`src/rtl/seq_alu_if.sv`:
```
// seq_alu request/result bundle.
// Handshaked operand channel in, registered result channel out.
interface seq_alu_if #(
  parameter int WIDTH = 16
);
  logic             in_valid;
  logic             in_ready;
  logic [WIDTH-1:0] x;
  logic [WIDTH-1:0] y;
  logic [5:0]       ctl;
  logic [1:0]       mode;
  logic             out_valid;
  logic             out_ready;
  logic [WIDTH-1:0] out;
  logic             zr;
  logic             ng;
  logic             busy;

  modport master (
    output in_valid, x, y, ctl, mode, out_ready,
    input  in_ready, out_valid, out, zr, ng, busy
  );

  modport slave (
    input  in_valid, x, y, ctl, mode, out_ready,
    output in_ready, out_valid, out, zr, ng, busy
  );
endinterface

```
`src/rtl/seq_alu.sv`:
```
// seq_alu: Hack ALU with registered result plus
// iterative unsigned MUL / DIV / REM.
module seq_alu #(
  parameter  int WIDTH = 16,
  localparam int CNT_W = $clog2(WIDTH) + 1
) (
  input logic clk,
  input logic reset,
  seq_alu_if.slave bus
);

  typedef enum logic [1:0] {
    S_IDLE,
    S_BUSY,
    S_DONE
  } state_t;

  state_t           state_q, state_d;
  logic [CNT_W-1:0] cnt_q, cnt_d;
  logic [1:0]       mode_q, mode_d;
  logic             no_q, no_d;
  logic [WIDTH-1:0] a_q, a_d;
  logic [WIDTH-1:0] b_q, b_d;
  logic [WIDTH-1:0] acc_q, acc_d;
  logic [WIDTH-1:0] out_q, out_d;
  logic             zr_q, zr_d;
  logic             ng_q, ng_d;

  logic [WIDTH-1:0] cx, cy;
  logic [WIDTH-1:0] alu_r, alu_res;
  logic [WIDTH-1:0] mul_acc;
  logic [WIDTH:0]   div_r;
  logic             div_ge;
  logic [WIDTH-1:0] div_diff;
  logic [WIDTH-1:0] div_rem;
  logic [WIDTH-1:0] div_q;
  logic [WIDTH-1:0] step_r;
  logic [WIDTH-1:0] step_res;
  logic             last_step;

  // Operand conditioning and single-cycle ALU result
  always_comb begin
    cx = bus.ctl[5] ? '0 : bus.x;
    cx = bus.ctl[4] ? ~cx : cx;
    cy = bus.ctl[3] ? '0 : bus.y;
    cy = bus.ctl[2] ? ~cy : cy;
    alu_r = bus.ctl[1] ? cx + cy : cx & cy;
    alu_res = bus.ctl[0] ? ~alu_r : alu_r;
  end

  // One shift-add (MUL) or restoring shift-subtract (DIV/REM) step
  always_comb begin
    mul_acc = b_q[0] ? acc_q + a_q : acc_q;
    div_r = {acc_q, b_q[WIDTH-1]};
    div_ge = div_r >= {1'b0, a_q};
    div_diff = div_r[WIDTH-1:0] - a_q;
    div_rem = div_ge ? div_diff : div_r[WIDTH-1:0];
    div_q = {b_q[WIDTH-2:0], div_ge};
    unique case (mode_q)
      2'b01:   step_r = mul_acc;
      2'b10:   step_r = div_q;
      default: step_r = div_rem;
    endcase
    step_res = no_q ? ~step_r : step_r;
    last_step = cnt_q == CNT_W'(WIDTH - 1);
  end

  // Next-state and datapath update
  always_comb begin
    state_d = state_q;
    cnt_d   = cnt_q;
    mode_d  = mode_q;
    no_d    = no_q;
    a_d     = a_q;
    b_d     = b_q;
    acc_d   = acc_q;
    out_d   = out_q;
    zr_d    = zr_q;
    ng_d    = ng_q;
    unique case (state_q)
      S_IDLE: begin
        if (bus.in_valid) begin
          mode_d = bus.mode;
          no_d   = bus.ctl[0];
          a_d    = cy;
          b_d    = cx;
          acc_d  = '0;
          cnt_d  = '0;
          if (bus.mode == 2'b00) begin
            out_d   = alu_res;
            zr_d    = alu_res == '0;
            ng_d    = alu_res[WIDTH-1];
            state_d = S_DONE;
          end else begin
            state_d = S_BUSY;
          end
        end
      end
      S_BUSY: begin
        cnt_d = cnt_q + 1'b1;
        if (mode_q == 2'b01) begin
          acc_d = mul_acc;
          a_d   = a_q << 1;
          b_d   = b_q >> 1;
        end else begin
          acc_d = div_rem;
          b_d   = div_q;
        end
        if (last_step) begin
          out_d   = step_res;
          zr_d    = step_res == '0;
          ng_d    = step_res[WIDTH-1];
          state_d = S_DONE;
        end
      end
      S_DONE: begin
        if (bus.out_ready) state_d = S_IDLE;
      end
      default: state_d = S_IDLE;
    endcase
  end

  // State and datapath registers, reset aborts any operation
  always_ff @(posedge clk) begin
    if (reset) begin
      state_q <= S_IDLE;
      cnt_q   <= '0;
      mode_q  <= '0;
      no_q    <= 1'b0;
      a_q     <= '0;
      b_q     <= '0;
      acc_q   <= '0;
      out_q   <= '0;
      zr_q    <= 1'b0;
      ng_q    <= 1'b0;
    end else begin
      state_q <= state_d;
      cnt_q   <= cnt_d;
      mode_q  <= mode_d;
      no_q    <= no_d;
      a_q     <= a_d;
      b_q     <= b_d;
      acc_q   <= acc_d;
      out_q   <= out_d;
      zr_q    <= zr_d;
      ng_q    <= ng_d;
    end
  end

  assign bus.in_ready  = state_q == S_IDLE;
  assign bus.out_valid = state_q == S_DONE;
  assign bus.busy      = state_q != S_IDLE;
  assign bus.out       = out_q;
  assign bus.zr        = zr_q;
  assign bus.ng        = ng_q;

endmodule

```
`src/flat_wrapper.sv`:
```
// flat-port wrapper written by rule: the top's interface ports become plain ports
module seq_alu_flat 
#(
  parameter  int WIDTH = 16,
  localparam int CNT_W = $clog2(WIDTH) + 1
)
  (clk, reset, bus_in_valid, bus_x, bus_y, bus_ctl, bus_mode, bus_out_ready, bus_in_ready, bus_out_valid, bus_out, bus_zr, bus_ng, bus_busy);
  seq_alu_if #(.WIDTH(WIDTH)) bus_i ();
  input logic clk;
  input logic reset;
  input wire logic [$bits(bus_i.in_valid)-1:0] bus_in_valid;
  input wire logic [$bits(bus_i.x)-1:0] bus_x;
  input wire logic [$bits(bus_i.y)-1:0] bus_y;
  input wire logic [$bits(bus_i.ctl)-1:0] bus_ctl;
  input wire logic [$bits(bus_i.mode)-1:0] bus_mode;
  input wire logic [$bits(bus_i.out_ready)-1:0] bus_out_ready;
  output wire logic [$bits(bus_i.in_ready)-1:0] bus_in_ready;
  output wire logic [$bits(bus_i.out_valid)-1:0] bus_out_valid;
  output wire logic [$bits(bus_i.out)-1:0] bus_out;
  output wire logic [$bits(bus_i.zr)-1:0] bus_zr;
  output wire logic [$bits(bus_i.ng)-1:0] bus_ng;
  output wire logic [$bits(bus_i.busy)-1:0] bus_busy;
  assign bus_i.in_valid = bus_in_valid;
  assign bus_i.x = bus_x;
  assign bus_i.y = bus_y;
  assign bus_i.ctl = bus_ctl;
  assign bus_i.mode = bus_mode;
  assign bus_i.out_ready = bus_out_ready;
  assign bus_in_ready = bus_i.in_ready;
  assign bus_out_valid = bus_i.out_valid;
  assign bus_out = bus_i.out;
  assign bus_zr = bus_i.zr;
  assign bus_ng = bus_i.ng;
  assign bus_busy = bus_i.busy;
  seq_alu #(.WIDTH(WIDTH)) u_core (.clk(clk), .reset(reset), .bus(bus_i));
endmodule
```
`config.mk`:
```
export PLATFORM = ihp-sg13g2
export DESIGN_NAME = seq_alu_flat
export DESIGN_NICKNAME = d
export VERILOG_FILES = /design/src/rtl/seq_alu_if.sv /design/src/rtl/seq_alu.sv /design/src/flat_wrapper.sv
export SDC_FILE = /design/constraint.sdc
export NUM_CORES = 1
export LEC_CHECK = 0
export ABC_AREA = 1
export CAP_MARGIN = 20
export CORE_AREA = 18 18 159 162
export CTS_CLUSTER_DIAMETER = 150
export CTS_CLUSTER_SIZE = 8
export DETAILED_ROUTE_END_ITERATION = 8
export DIE_AREA = 0 0 177 180
export DONT_BUFFER_PORTS = 1
export PLACE_DENSITY = 0.83
export SLEW_MARGIN = 0
export SYNTH_ARGS = -nofsm -noshare
export SYNTH_HDL_FRONTEND = slang
export SYNTH_SLANG_ARGS = --single-unit
```
`constraint.sdc`:
```
create_clock -name clk -period 3 [get_ports clk]
set_input_delay 0 -clock clk [delete_from_list [all_inputs] [get_ports clk]]
set_output_delay 0 -clock clk [all_outputs]
set_load 0.01 [all_outputs]
```
### Word level (Yosys, flattened, before mapping)

Index checks and enable logic that the tools add are counted.

| operators by class | value |
|---|---|
| mux-type cells | 38 |
| add/subtract/negate cells | 4 |
| bitwise logic cells | 5 |
| eq/ne operators | 10 |
| reductions and logical operators | 11 |
| magnitude comparators | 1 |

Operator list:

| kind | count |
|---|---|
| two-way mux 16 bit | 18 |
| one-hot mux 16 bit (2 select lines) | 5 |
| inverter 16 bit | 4 |
| adder 16 bit | 2 |
| logical NOT 16 bit | 2 |
| greater-or-equal comparator 17 x 16 -> 1 bit | 1 |
| AND 16 bit | 1 |
| subtractor 16 bit | 1 |
| one-hot mux 5 bit (2 select lines) | 1 |
| two-way mux 2 bit | 4 |
| two-way mux 1 bit | 6 |
| != test 2 x 1 -> 1 bit, second input constant | 3 |
| one-hot mux 2 bit (3 select lines) | 1 |
| AND reduction 3 bit | 2 |
| adder 5 x 1 -> 5 bit, second input constant | 1 |
| == test 5 x 4 -> 1 bit, second input constant | 1 |
| two-way mux 5 bit | 1 |
| == test 2 x 1 -> 1 bit, second input constant | 2 |
| == test 2 bit, second input constant | 2 |
| logical NOT 2 bit | 2 |
| != test 2 bit, second input constant | 2 |
| one-hot mux 1 bit (2 select lines) | 2 |
| AND reduction 2 bit | 2 |
| AND reduction 4 bit | 1 |
| nonzero test 2 bit | 2 |

| storage, ports and cells | value |
|---|---|
| output and inout port bits | 21 |
| register bits after elaboration | 76 |

### Depth between registers and ports, before layout

Gate-level depths: netlist (run 1).

| logic depth | value |
|---|---|
| depth in word-level cells | 11 |
| gate-level depth with buffers | 32 |
| depth with buffers taken out | 32 |

### Least setup slack after synthesis (run 1)

OpenSTA, ideal clock, no wires.

| timing path | value |
|---|---|
| path type | register to register |
| from | register u_core.a_q[0] |
| to | register u_core.zr_q (netlist: u_core.bus.zr) |
| data required time | 2.876 ns |
| path buffers | 3 |
| path slack | 0.660 ns |
| stages on the path, launching flop included | 31 |
| arrival | 2.217 ns |
| path through | dfrbpq_1 > buf_8 > inv_4 > nor2_2 > o21ai_1 > nand2_1 > nand2_2 > nand2_2 > nand3_1 > nand3_1 > nand2_2 > nand3_1 > nand2_2 > nand3_1 > nand2_2 > nand3_1 > nand2_2 > nand3_1 > nand2_2 > nand3_1 > nand2_2 > buf_8 > buf_16 > nand3_1 > nand3_1 > nand2_1 > xnor2_1 > nand2_2 > nor2_2 > nand3_1 > a21oi_1 |

| on the way | value |
|---|---|
| longest elaborated chain between the ends | 8 |
| elaborated cells between the ends (all ways) | 11 |

RTL lines:

| element | line | text |
|---|---|---|
| start: declaration | seq_alu.sv:22 | `logic [WIDTH-1:0] a_q, a_d;` |
| start signal: assignment | seq_alu.sv:130 | `a_q <= '0;` |
| start signal: assignment | seq_alu.sv:141 | `a_q <= a_d;` |
| subtractor 16 bit (tied with other cells) | seq_alu.sv:56 | `div_diff = div_r[WIDTH-1:0] - a_q;` |
| two-way mux 16 bit, on equally long branches | seq_alu.sv:57, seq_alu.sv:53 |  |
| one-hot mux 16 bit (2 select lines) * | seq_alu.sv:59 | `unique case (mode_q)` |
| inverter 16 bit | seq_alu.sv:64 | `step_res = no_q ? ~step_r : step_r;` |
| two-way mux 16 bit * | seq_alu.sv:64 |  |
| logical NOT 16 bit * | seq_alu.sv:111 | `zr_d = step_res == '0;` |
| two-way mux 1 bit * | seq_alu.sv:109 | `if (last_step) begin` |
| one-hot mux 1 bit (2 select lines) * | seq_alu.sv:80 | `unique case (state_q)` |
| end signal: assignment | seq_alu.sv:145 | `zr_q <= zr_d;` |
| end: declaration | seq_alu.sv:26 | `logic zr_q, zr_d;` |

Every way passes the cells marked *; elsewhere a longest branch is shown, timed or not. The select of a mux whose other input is x is not followed.
A chain may end at the register's enable or synchronous reset.

### Final worst setup path (run 1)

| timing path | value |
|---|---|
| from | register u_core.acc_q[0] |
| to | register u_core.zr_q (netlist: u_core.bus.zr) |

| on the way | value |
|---|---|
| longest elaborated chain between the ends | 8 |
| elaborated cells between the ends (all ways) | 11 |

RTL lines:

| element | line | text |
|---|---|---|
| start: declaration | seq_alu.sv:24 | `logic [WIDTH-1:0] acc_q, acc_d;` |
| start signal: assignment | seq_alu.sv:132 | `acc_q <= '0;` |
| start signal: assignment | seq_alu.sv:143 | `acc_q <= acc_d;` |
| adder 16 bit (tied with other cells) | seq_alu.sv:53 | `mul_acc = b_q[0] ? acc_q + a_q : acc_q;` |
| two-way mux 16 bit, on equally long branches | seq_alu.sv:53, seq_alu.sv:57 |  |
| one-hot mux 16 bit (2 select lines) * | seq_alu.sv:59 |  |
| inverter 16 bit | seq_alu.sv:64 |  |
| two-way mux 16 bit * | seq_alu.sv:64 |  |
| logical NOT 16 bit * | seq_alu.sv:111 |  |
| two-way mux 1 bit * | seq_alu.sv:109 |  |
| one-hot mux 1 bit (2 select lines) * | seq_alu.sv:80 |  |

Marks and branches as above.

==> out/qor.csv, run 1 <==
stage,metric,value,unit
outcome,status,"finished, violations left",
outcome,violated checks,fanout limit,
cts,CTS tree,built,
cells_and_area,share of cells above drive strength 1,4.55,%
pwr,Flop pwr share,37.0,%
cts,"Reg clk slew, reported paths",30,ps
critical_path,Worst EP required,3170,ps
placed_design,GPL Wtd Cong,0.532,
die,DIE AREA,31900,µm²
cts,Clock Latency Late Sink,300,ps
cells_and_area,Nets,1250,
routing,Metal3 routed WL,12500,µm
global_route,total track usage,12.3,%
placed_design,DP Area,13100,µm²
global_route,"Remaining Overflow, GRT",0,
die,tap cells,0,
hold_path,hold path startpoint,bus_ctl[2],
sta,fmax,367,MHz
cts,CTS H-tree lvls,4,
pwr,Total Power,5.06,mW
logic_synthesis,post-synthesis register bit count,75,
global_route,largest net degree at the start of global routing,56,
sta,pins over their fanout limit,1,
routing,Metal4 routed WL,2410,µm
routing,total wire length,29600,µm
cells_and_area,"Design Area, Final",14400,µm²
routing,routed length on Metal2,14600,µm
routing,drt pass-1 iters,4,
routing,Starting DRT DRC Count,633,
logic_synthesis,multiplexer area fraction after synthesis,0,%
logic_synthesis,top-count cell post-synth,nand2_1,
sta,RSZ-0062 raised after global routing,yes,
critical_path,Worst R2R Path Depth,29,
pwr,Comb power frac,40.2,%
sta,Max Slew Vio Count,0,
logic_synthesis,post-synth top area share,28.5,%
logic_synthesis,Gate Count Post-Synth,1093,
logic_synthesis,xor-xnor portion of the synthesized cell area,11.6,%
cts,CTS root buffer,buf_8,
global_route,first-pass GRT wire length,45800,µm
logic_synthesis,"top cells by area, synth","dfrbpq_1 (29%), nand2_1 (13%), xnor2_1 (9.8%)",
routing,Top Layer Used,Metal5,
hold_path,Hold Path End,u_core.a_q[5],
critical_path,Top delay family on crit path,simple AND/OR/NAND/NOR gates,
critical_path,Startpoint Class,flip-flop,
pwr,internal cell power,3.19,mW
placed_design,hpwl dp,22700,µm
critical_path,reg2reg end,u_core.bus.zr,
sta,fin crit period,2730,ps
critical_path,crit-path max cell delay,240,ps
routing,Wirelength per Cell,24.5,µm
critical_path,slowest CP cell,dfrbpq_1,
logic_synthesis,Synth top cells by count,"nand2_1 (229), a21oi_1 (136), inv_1 (98), xnor2_1 (87), nor2_1 (86)",
sta,Tightest Pin Transition,440,ps
cells_and_area,Ant. Diodes,0,
sta,final setup skew,11.8,ps
critical_path,Buffers & Inverters on Critical Path,2,
sta,Fin Hold WS,11.1,ps
critical_path,reg2reg start,u_core.acc_q[0],
critical_path,crit end category,flip-flop,
die,Die Span Y,180,µm
critical_path,critical path arrival,2900,ps
sta,Max-slew headroom,82.5,%
pwr,switch share,36.9,%
sta,Final Hold Vio Count,0,
logic_synthesis,Compound-Gate Fraction of Synth Area,20.7,%
cts,CTS sink cnt,75,
logic_synthesis,Synth Area per Inst,11.8,µm²
logic_synthesis,main combinational cell family by area after synthesis,simple AND/OR/NAND/NOR gates,
logic_synthesis,predominant post-synthesis flop cell,dfrbpq_1,
routing,Routed Antenna Nets,0,
global_route,vias in the first global route,7065,
placed_design,port buffer count,0,
global_route,antenna violations before repair,0,
die,die width,177,µm
pwr,sw power,1.87,mW
logic_synthesis,Yosys warning count,1,
pwr,peak supply drop,0.00719,V
critical_path,R2R setup slack,270,ps
routing,vias per cell,6.30,
cells_and_area,Non-Filler Instances,1209,
die,core area,19700,µm²
routing,via count,7621,
sta,Final period util,90.9,%
pwr,leakage,403,nW
logic_synthesis,post-synthesis instance area,12900,µm²
logic_synthesis,"Seq/Total Area, Yosys",28.5,%
pwr,Clk network pwr share,22.8,%
die,Initial Util,65.5,%
placed_design,placed cells,1146,
critical_path,cell mode on critical path,nand3_1,
cts,cts bufs inserted,17,
critical_path,"critical path fanouts, max",7,
hold_path,worst hold path class,in -> reg,
cells_and_area,Area Growth Syn to Fin,11.7,%
run,maximum capacitance violations,0,
sta,setup violators final,0,
critical_path,Worst Setup Path Type,reg -> reg,
cts,Longest Clk Path Bufs,2,
logic_synthesis,simple-gate share of the synthesized area,28.9,%
logic_synthesis,cell taking the most area after synthesis,dfrbpq_1,
pwr,pwr/cell area,352,nW/µm²
routing,# DRC,0,
logic_synthesis,Cell variety after synth,30,
hold_path,Worst Hold Depth,3,
die,num ports,65,
die,std cell rows,37,
[power by group through the flow]
stage | sequential (mW) | combinational [mW] | clock [mW]
after floorplan | 1.76 | 1.59 | 0
after global placement | 1.88 | 1.85 | 0
after detailed placement | 1.88 | 1.88 | 0
after CTS | 1.87 | 1.93 | 1.16
after global routing | 1.90 | 2.25 | 1.20
final | 1.87 | 2.04 | 1.15
[cell usage in the layout (no fill, tap or decap), types with 6 or more instances in the layout]
cell and instances:
xor2_1 16, buf_1 81, a221oi_1 39, tiehi 75, a22oi_1 26, nand2b_1 22, nand3_1 75, o21ai_1 57
nor3_1 10, dlygate4sd3_1 17, a21oi_1 136, dfrbpq_1 73, nand2_1 228, buf_16 16, and2_1 6, xnor2_1 87
nor2_2 6, nor2_1 85, inv_1 103, nand2_2 20
[state kept, by name (all words and copies together) (netlist names)]
register	flops
u_core.acc_q	16
u_core.state_q	2
u_core.bus.out	15
u_core.no_q	1
u_core.bus.zr	1
u_core.b_q	16
u_core.bus.ng	1
u_core.a_q	16
u_core.mode_q	2
u_core.cnt_q	5
[final cells by class]
class / instances / area, µm²
multi-input cells: 832 / 7890
fillers: 984 / 5280
flip-flops and latches: 75 / 3680
repair buffers: 101 / 913
clock buffers: 17 / 749
inverters: 104 / 588
tie cells: 75 / 544
clock inverters: 5 / 27.2
[stage by stage]
step                utilization [%]  TNS (ps)  worst slack (ps)
floorplan                         -         0               660
global placement               66.7         0               308
detailed placement             66.7         0               222
CTS                            72.1         0               169
global route                   73.1     -11.0             -11.0
finish                         73.1         0               273
[worst reg2reg max path, delay by kind of cell, from the launching register on]
family,cells,stage delay (ps)
AOI/OAI and AO/OA,2,200
DFF,1,240
and+or+nand+nor,25,2000
buffers and inverters,2,180
[kinds of logic after synthesis]
logic type / after synthesis
flip-flops: 75
XOR/XNOR: 103
other: 1
buffers and inverters: 185
AO/OA/AOI/OAI: 263
AND/OR/NAND/NOR: 466
[how the worst max path moves through the flow]
stage	start	end	slack [ps]	cells past startpoint
after global routing	u_core.a_q[1]	u_core.bus.zr	-10	30
after CTS	u_core.a_q[0]	u_core.bus.out[12]	170	27
after global placement	u_core.a_q[0]	u_core.bus.zr	310	28
after floorplan	u_core.a_q[0]	u_core.bus.zr	660	30
final	u_core.acc_q[0]	u_core.bus.zr	270	29
after detailed placement	u_core.a_q[0]	u_core.bus.zr	220	28
[per-layer routing]
metal | vias to the layer above | GRT usage, %
Metal1 | 3805 | -
Metal5 | - | 0
Metal4 | 24 | 0.718
Metal3 | 357 | 18.7
Metal2 | 3435 | 31.2
[repair_timing]
| action | in CTS | in global routing |
|---|---|---|
| endpoints found under the hold margin | 69 | 0 |
| hold buffers | 17 | 0 |
| endpoints found under the setup margin | 0 | 13 |
| setup buffers | 0 | 14 |
| gates resized for setup | 0 | 8 |
Note: power is estimated with default switching activity, not from simulation.
==> run 2: changes to the inputs <==
--- a/config.mk
+++ b/config.mk
@@ -13,7 +13,7 @@
 export DETAILED_ROUTE_END_ITERATION = 8
 export DIE_AREA = 0 0 177 180
 export DONT_BUFFER_PORTS = 1
-export PLACE_DENSITY = 0.83
+export PLACE_DENSITY = 0.88
 export SLEW_MARGIN = 0
 export SYNTH_ARGS = -nofsm -noshare
 export SYNTH_HDL_FRONTEND = slang
==> out/qor.csv, run 2 (synthesis results as in run 1) <==
stage,metric,value,unit,change
sta,Max-slew headroom,79.9,%,-2.6 points
placed_design,GPL Wtd Cong,0.535,,+0.54%
placed_design,port buffer count,0,,unchanged
cells_and_area,Ant. Diodes,0,,unchanged
cells_and_area,Filler cells,937,,-4.8%
die,num ports,65,,unchanged
sta,Final period util,92.8,%,+1.9 points
cts,CTS H-tree lvls,4,,unchanged
cells_and_area,biggest regs,"u_core.a_q x16, u_core.acc_q x16, u_core.b_q x16",,
sta,Final Hold Vio Count,0,,unchanged
die,Die Span Y,180,µm,unchanged
cts,CTS root buffer,buf_8,,
die,std cell rows,37,,unchanged
pwr,leakage,414,nW,+2.5%
routing,Top Layer Used,Metal5,,
routing,Routed Antenna Nets,0,,unchanged
cts,CTS sink cnt,75,,unchanged
sta,fmax,359,MHz,-2.0%
routing,drt pass-1 iters,5,,+1
critical_path,crit end category,flip-flop,,
global_route,total track usage,12.5,%,+0.11 points
critical_path,Worst EP required,3170,ps,about the same
global_route,"Remaining Overflow, GRT",0,,unchanged
die,Initial Util,65.5,%,unchanged
pwr,pwr/cell area,354,nW/µm²,+0.69%
die,DIE AREA,31900,µm²,unchanged
cells_and_area,share of cells above drive strength 1,4.48,%,-0.072 points
cts,Clock Latency Late Sink,300,ps,about the same
global_route,largest net degree at the start of global routing,56,,unchanged
cts,CTS tree,built,,
cts,"Reg clk slew, reported paths",30,ps,about the same
sta,setup violators final,0,,unchanged
global_route,antenna violations before repair,0,,unchanged
die,die width,177,µm,unchanged
critical_path,critical path arrival,2950,ps,+50 ps
hold_path,worst hold path class,in -> reg,,
critical_path,"critical path fanouts, max",7,,unchanged
sta,fin worst setup slack,216,ps,-56.3 ps
global_route,first-pass GRT wire length,46200,µm,+0.88%
cts,cts bufs inserted,17,,unchanged
routing,via count,7899,,+3.6%
outcome,status,"finished, violations left",,
placed_design,pre-CTS setup slack,196,ps,-26.3 ps
cells_and_area,most frequent cells in the layout,"nand2_1 (228), a21oi_1 (136), inv_1 (102)",,
routing,# DRC,0,,unchanged
sta,pins over their fanout limit,1,,unchanged
cells_and_area,"commonest non-fill, non-tap cell in the layout",nand2_1,,
critical_path,Startpoint Class,flip-flop,,
outcome,violated checks,fanout limit,,
die,tap cells,0,,unchanged
cells_and_area,Nets,1247,,-0.24%
sta,fin crit period,2780,ps,+56.3 ps
routing,Starting DRT DRC Count,721,,+14%
pwr,peak supply drop,0.00873,V,+21%
global_route,vias in the first global route,7231,,+2.3%
routing,vias per cell,6.55,,+3.9%
die,core area,19700,µm²,unchanged
routing,Metal3 routed WL,12400,µm,-0.92%
sta,Max Slew Vio Count,0,,unchanged
placed_design,hpwl dp,22500,µm,-0.81%
routing,Wirelength per Cell,25.0,µm,+2.2%
routing,routed length on Metal2,14100,µm,-3.1%
routing,total wire length,30100,µm,+1.9%
cts,Longest Clk Path Bufs,2,,unchanged
cells_and_area,"Core Util, Final",73.1,%,-0.083 points
critical_path,Worst Setup Path Type,reg -> reg,,
routing,Metal4 routed WL,3510,µm,+46%
sta,final setup skew,6.90,ps,-4.93 ps
sta,Tightest Pin Transition,505,ps,+65.0 ps
cells_and_area,Area Growth Syn to Fin,11.6,%,
run,maximum capacitance violations,0,,unchanged
## run 2: layout make-up
cell class,count,area (µm²),share of cell area (%)
Inverter,104,590,4.10
Timing Repair Buffer,98,900,6.26
Multi-Input combinational cell,832,7880,54.9
Tie cell,75,544,3.79
Clock buffer,17,749,5.21
Sequential cell,75,3680,25.6
Clock inverter,5,27.2,0.189
## run 2: repair_timing
item	4_1_cts	5_1_grt
hold buffers	18	0
endpoints found under the setup margin	0	12
hold endpoints to repair	72	0
setup buffers	0	9
gates resized for setup	0	9
## run 2: layer usage
layer | vias up | track usage, %
Metal5 | - | 0
Metal4 | 13 | 1.60
Metal3 | 532 | 18.5
Metal2 | 3542 | 31.1
Metal1 | 3812 | -
## run 2: path summary, 6_finish.rpt
path	start	endpoint	slack, ps	depth (start not counted)
hold reg to reg	u_core.cnt_q[3]	u_core.cnt_q[3]	300	2
setup reg to reg	u_core.acc_q[0]	u_core.bus.zr	220	27
hold / removal	bus_ctl[2]	u_core.a_q[3]	4	3
setup / recovery	u_core.acc_q[0]	u_core.bus.zr	220	27
## run 2: worst max-delay path, cell delays in order, from the launching register on
cell and delay (ps):
dfrbpq_1 250, nor2_2 80, o21ai_1 140, nand2_1 90
nand2_2 50, nand2_2 50, nand3_1 60, nand3_1 100
nand2_2 50, nand3_1 120, nand2_2 60, nand3_1 110
nand2_2 60, nand3_1 110, nand2_2 50, nand3_1 110
nand2_2 60, nand3_1 130, nand2_2 120, buf_4 150
nand2_1 80, nand3_1 90, a21oi_1 80, nor2_1 140
nand2_1 110, nor2_2 70, nand3_1 80, a21oi_1 70
## run 2: stage by stage
stage	std cells	instance area, µm²	hold WS (ps)	power, mW	TNS (ps)
2_1_floorplan	1167	13400	141	3.36	0
3_3_place_gp	1146	13100	71.2	3.71	0
3_5_place_dp	1146	13100	74.6	3.76	0
4_1_cts	1186	14200	2.11	4.99	0
5_1_grt	1206	14400	24.8	5.37	-1.41
6_report	1206	14400	4.47	5.09	0
## run 2: power breakdown
| part | total, mW | switching (mW) | internal, mW |
|---|---|---|---|
| combinational | 2.06 | 1.34 | 0.724 |
| clock | 1.15 | 0.351 | 0.802 |
| sequential | 1.87 | 0.199 | 1.67 |
| total | 5.09 | 1.89 | 3.20 |
==> run 3: changes to the inputs <==
--- a/config.mk
+++ b/config.mk
@@ -5,15 +5,14 @@
 export SDC_FILE = /design/constraint.sdc
 export NUM_CORES = 1
 export LEC_CHECK = 0
-export ABC_AREA = 1
 export CAP_MARGIN = 20
-export CORE_AREA = 18 18 159 162
+export CORE_AREA = 18 18 174 177
 export CTS_CLUSTER_DIAMETER = 150
 export CTS_CLUSTER_SIZE = 8
 export DETAILED_ROUTE_END_ITERATION = 8
-export DIE_AREA = 0 0 177 180
+export DIE_AREA = 0 0 192 195
 export DONT_BUFFER_PORTS = 1
-export PLACE_DENSITY = 0.88
+export PLACE_DENSITY = 0.87
 export SLEW_MARGIN = 0
 export SYNTH_ARGS = -nofsm -noshare
 export SYNTH_HDL_FRONTEND = slang
==> out/qor.csv, run 3 <==
stage,metric,value,unit,change
outcome,status,"finished, violations left",,
outcome,violated checks,fanout limit,,
critical_path,critical path arrival,3000,ps,+50 ps
placed_design,port buffer count,0,,unchanged
routing,vias per cell,6.92,,+5.6%
pwr,internal cell power,2.74,mW,-14%
sta,setup violators final,0,,unchanged
sta,Tightest Pin Transition,599,ps,+94.9 ps
routing,total wire length,37400,µm,+24%
sta,Final Hold Vio Count,0,,unchanged
hold_path,Worst Hold Depth,4,,+1
die,Die Span Y,195,µm,+8.3%
logic_synthesis,Yosys warning count,1,,unchanged
global_route,largest net degree at the start of global routing,66,,+18%
pwr,pwr/cell area,237,nW/µm²,-33%
sta,Fin Hold WS,15.9,ps,+11.5 ps
pwr,sw power,1.22,mW,-35%
cts,cts bufs inserted,17,,unchanged
logic_synthesis,Gate Count Post-Synth,1301,,+19%
pwr,Comb power frac,32.6,%,-8.0 points
cts,CTS tree,built,,
cells_and_area,Area Growth Syn to Fin,5.90,%,
critical_path,crit end category,flip-flop,,
global_route,total track usage,13.2,%,+0.71 points
logic_synthesis,cell taking the most area after synthesis,dfrbpq_1,,
cts,cells resized by post-CTS repair,0,,unchanged
global_route,vias in the first global route,8724,,+21%
cts,post-CTS setup buffers,0,,unchanged
sta,pins over their fanout limit,1,,unchanged
logic_synthesis,Synth top cells by count,"nor2_1 (167), nand2_1 (157), xnor2_1 (104), a21oi_1 (101), o21ai_1 (93)",,
logic_synthesis,top-count cell post-synth,nor2_1,,
global_route,first-pass GRT wire length,57900,µm,+25%
die,core area,24100,µm²,+23%
sta,Final period util,94.1,%,+1.3 points
routing,via count,9576,,+21%
cts,Longest Clk Path Bufs,2,,unchanged
logic_synthesis,"Seq/Total Area, Yosys",23.3,%,-5.2 points
routing,Routed Antenna Nets,0,,unchanged
die,DIE AREA,37400,µm²,+18%
critical_path,crit-path max cell delay,390,ps,+140 ps
sta,fmax,354,MHz,-1.4%
sta,Max-slew headroom,76.1,%,-3.8 points
pwr,leakage,539,nW,+30%
cts,"Reg clk slew, reported paths",30,ps,about the same
logic_synthesis,post-synthesis register bit count,75,,unchanged
critical_path,Worst EP required,3180,ps,about the same
critical_path,Worst R2R Path Depth,14,,-48%
logic_synthesis,post-synth top area share,23.3,%,-5.2 points
run,maximum capacitance violations,0,,unchanged
placed_design,hpwl dp,29000,µm,+29%
sta,RSZ-0062 raised after global routing,no,,
cells_and_area,Ant. Diodes,0,,unchanged
critical_path,"critical path fanouts, max",7,,unchanged
die,tap cells,0,,unchanged
routing,Wirelength per Cell,27.0,µm,+8.0%
global_route,"Remaining Overflow, GRT",0,,unchanged
pwr,switch share,30.9,%,-6.3 points
cts,CTS sink cnt,75,,unchanged
cts,Clock Latency Late Sink,310,ps,about the same
logic_synthesis,predominant post-synthesis flop cell,dfrbpq_1,,
critical_path,cells along the critical path,a22oi_1 -> o21ai_1 -> a21oi_2 -> a221oi_1 -> nand2_1 -> a21o_1 -> a21oi_1 -> xnor2_1 -> a221oi_1 -> nand3_1 -> mux2_1 -> nor4_2 -> nand4_1 -> nand3_1,,
cells_and_area,biggest regs,"u_core.a_q x16, u_core.acc_q x16, u_core.b_q x16",,
routing,Starting DRT DRC Count,862,,+20%
routing,routed length on Metal2,17700,µm,+25%
sta,Max Slew Vio Count,0,,unchanged
routing,drt pass-1 iters,7,,+2
pwr,Flop pwr share,38.1,%,+1.4 points
die,die width,192,µm,+8.5%
logic_synthesis,Cell variety after synth,38,,+27%
die,std cell rows,41,,+11%
hold_path,worst hold path class,in -> reg,,
cells_and_area,most frequent cells in the layout,"nor2_1 (167), nand2_1 (157), xnor2_1 (104)",,
critical_path,Startpoint Class,flip-flop,,
routing,# DRC,0,,unchanged
critical_path,Worst Setup Path Type,reg -> reg,,
routing,Metal3 routed WL,15700,µm,+26%
sta,final setup skew,13.0,ps,+6.06 ps
logic_synthesis,Synth Area per Inst,12.1,µm²,+2.9%
sta,post-route setup TNS,0,ps,unchanged
logic_synthesis,"top cells by area, synth","dfrbpq_1 (23%), xnor2_1 (9.6%), nor2_1 (7.7%)",,
cells_and_area,Nets,1425,,+14%
pwr,Clk network pwr share,29.4,%,+6.7 points
placed_design,GPL Wtd Cong,0.582,,+8.8%
pwr,peak supply drop,0.00283,V,-68%
critical_path,slowest CP cell,a221oi_1,,
routing,Metal4 routed WL,3930,µm,+12%
sta,fin crit period,2820,ps,+38.9 ps
cells_and_area,"commonest non-fill, non-tap cell in the layout",nor2_1,,
cts,CTS H-tree lvls,4,,unchanged
die,Initial Util,65.5,%,about the same
global_route,antenna violations before repair,0,,unchanged
cts,CTS root buffer,buf_8,,
cells_and_area,share of cells above drive strength 1,3.32,%,-1.2 points
logic_synthesis,post-synthesis instance area,15800,µm²,+23%
die,num ports,65,,unchanged
run 3: routing by layer:
| layer | part of all wire, % | vias to the layer above | GRT usage (%) |
|---|---|---|---|
| Metal5 | 0.18 | - | 0 |
| Metal1 | - | 4587 | - |
| Metal3 | 42 | 625 | 19.6 |
| Metal2 | 47 | 4349 | 33.3 |
| Metal4 | 11 | 15 | 1.21 |
run 3: layout make-up:
class,instances,area [µm²]
multi-input combinational,1069,10700
timing repair buffer,106,824
tie,75,544
clock buffer,17,749
sequential,75,3670
fill,1258,7390
clock inverter,5,27.2
inverter,37,201
run 3: what timing repair did:
action,in CTS,in global routing
hold endpoints to repair,69,0
hold buffers,6,0
endpoints found under the setup margin,0,1
run 3: worst paths after layout:
check	from	end	slack (ps)
worst max-delay path	u_core.a_q[0]	u_core.bus.zr	180
worst max register to register	u_core.a_q[0]	u_core.bus.zr	180
worst min-delay path	bus_ctl[4]	u_core.b_q[5]	20
worst min register to register	u_core.b_q[2]	u_core.b_q[2]	320
run 3: worst max-delay path: cells and delay by family (launching register included):
family,cells,cell delay (ps)
mux,1,150
compound gates,7,1510
flops,1,250
xor+xnor,1,120
simple gates,5,690
run 3: power by group through the flow:
| stage | Combinational (mW) | Clock, mW | Sequential, mW |
|---|---|---|---|
| after floorplan | 1.04 | 0 | 1.48 |
| after global placement | 1.20 | 0 | 1.52 |
| after detailed placement | 1.22 | 0 | 1.52 |
| after CTS | 1.25 | 1.17 | 1.51 |
| after global routing | 1.41 | 1.22 | 1.51 |
| final | 1.29 | 1.16 | 1.51 |
run 3: through the flow:
stage               std cells  power, mW  util [%]  instance area (µm²)  setup WS, ps
floorplan                1375       2.52         -                16300           753
global placement         1344       2.72      65.3                15800           383
detailed placement       1344       2.74      65.3                15800           303
CTS                      1372       3.93      69.0                16600           290
global route             1384       4.14      69.3                16700        0.0708
finish                   1384       3.96      69.3                16700           177
run 3: logic make-up after synthesis:
kind of cell	after synthesis	share of synthesized area, %
buffers and inverters	156	8.92
multiplexers	20	2.30
flip-flops	75	23.3
XOR/XNOR	130	12.0
AO/OA/AOI/OAI	292	19.4
AND/OR/NAND/NOR	627	34.1
other	1	0.0460
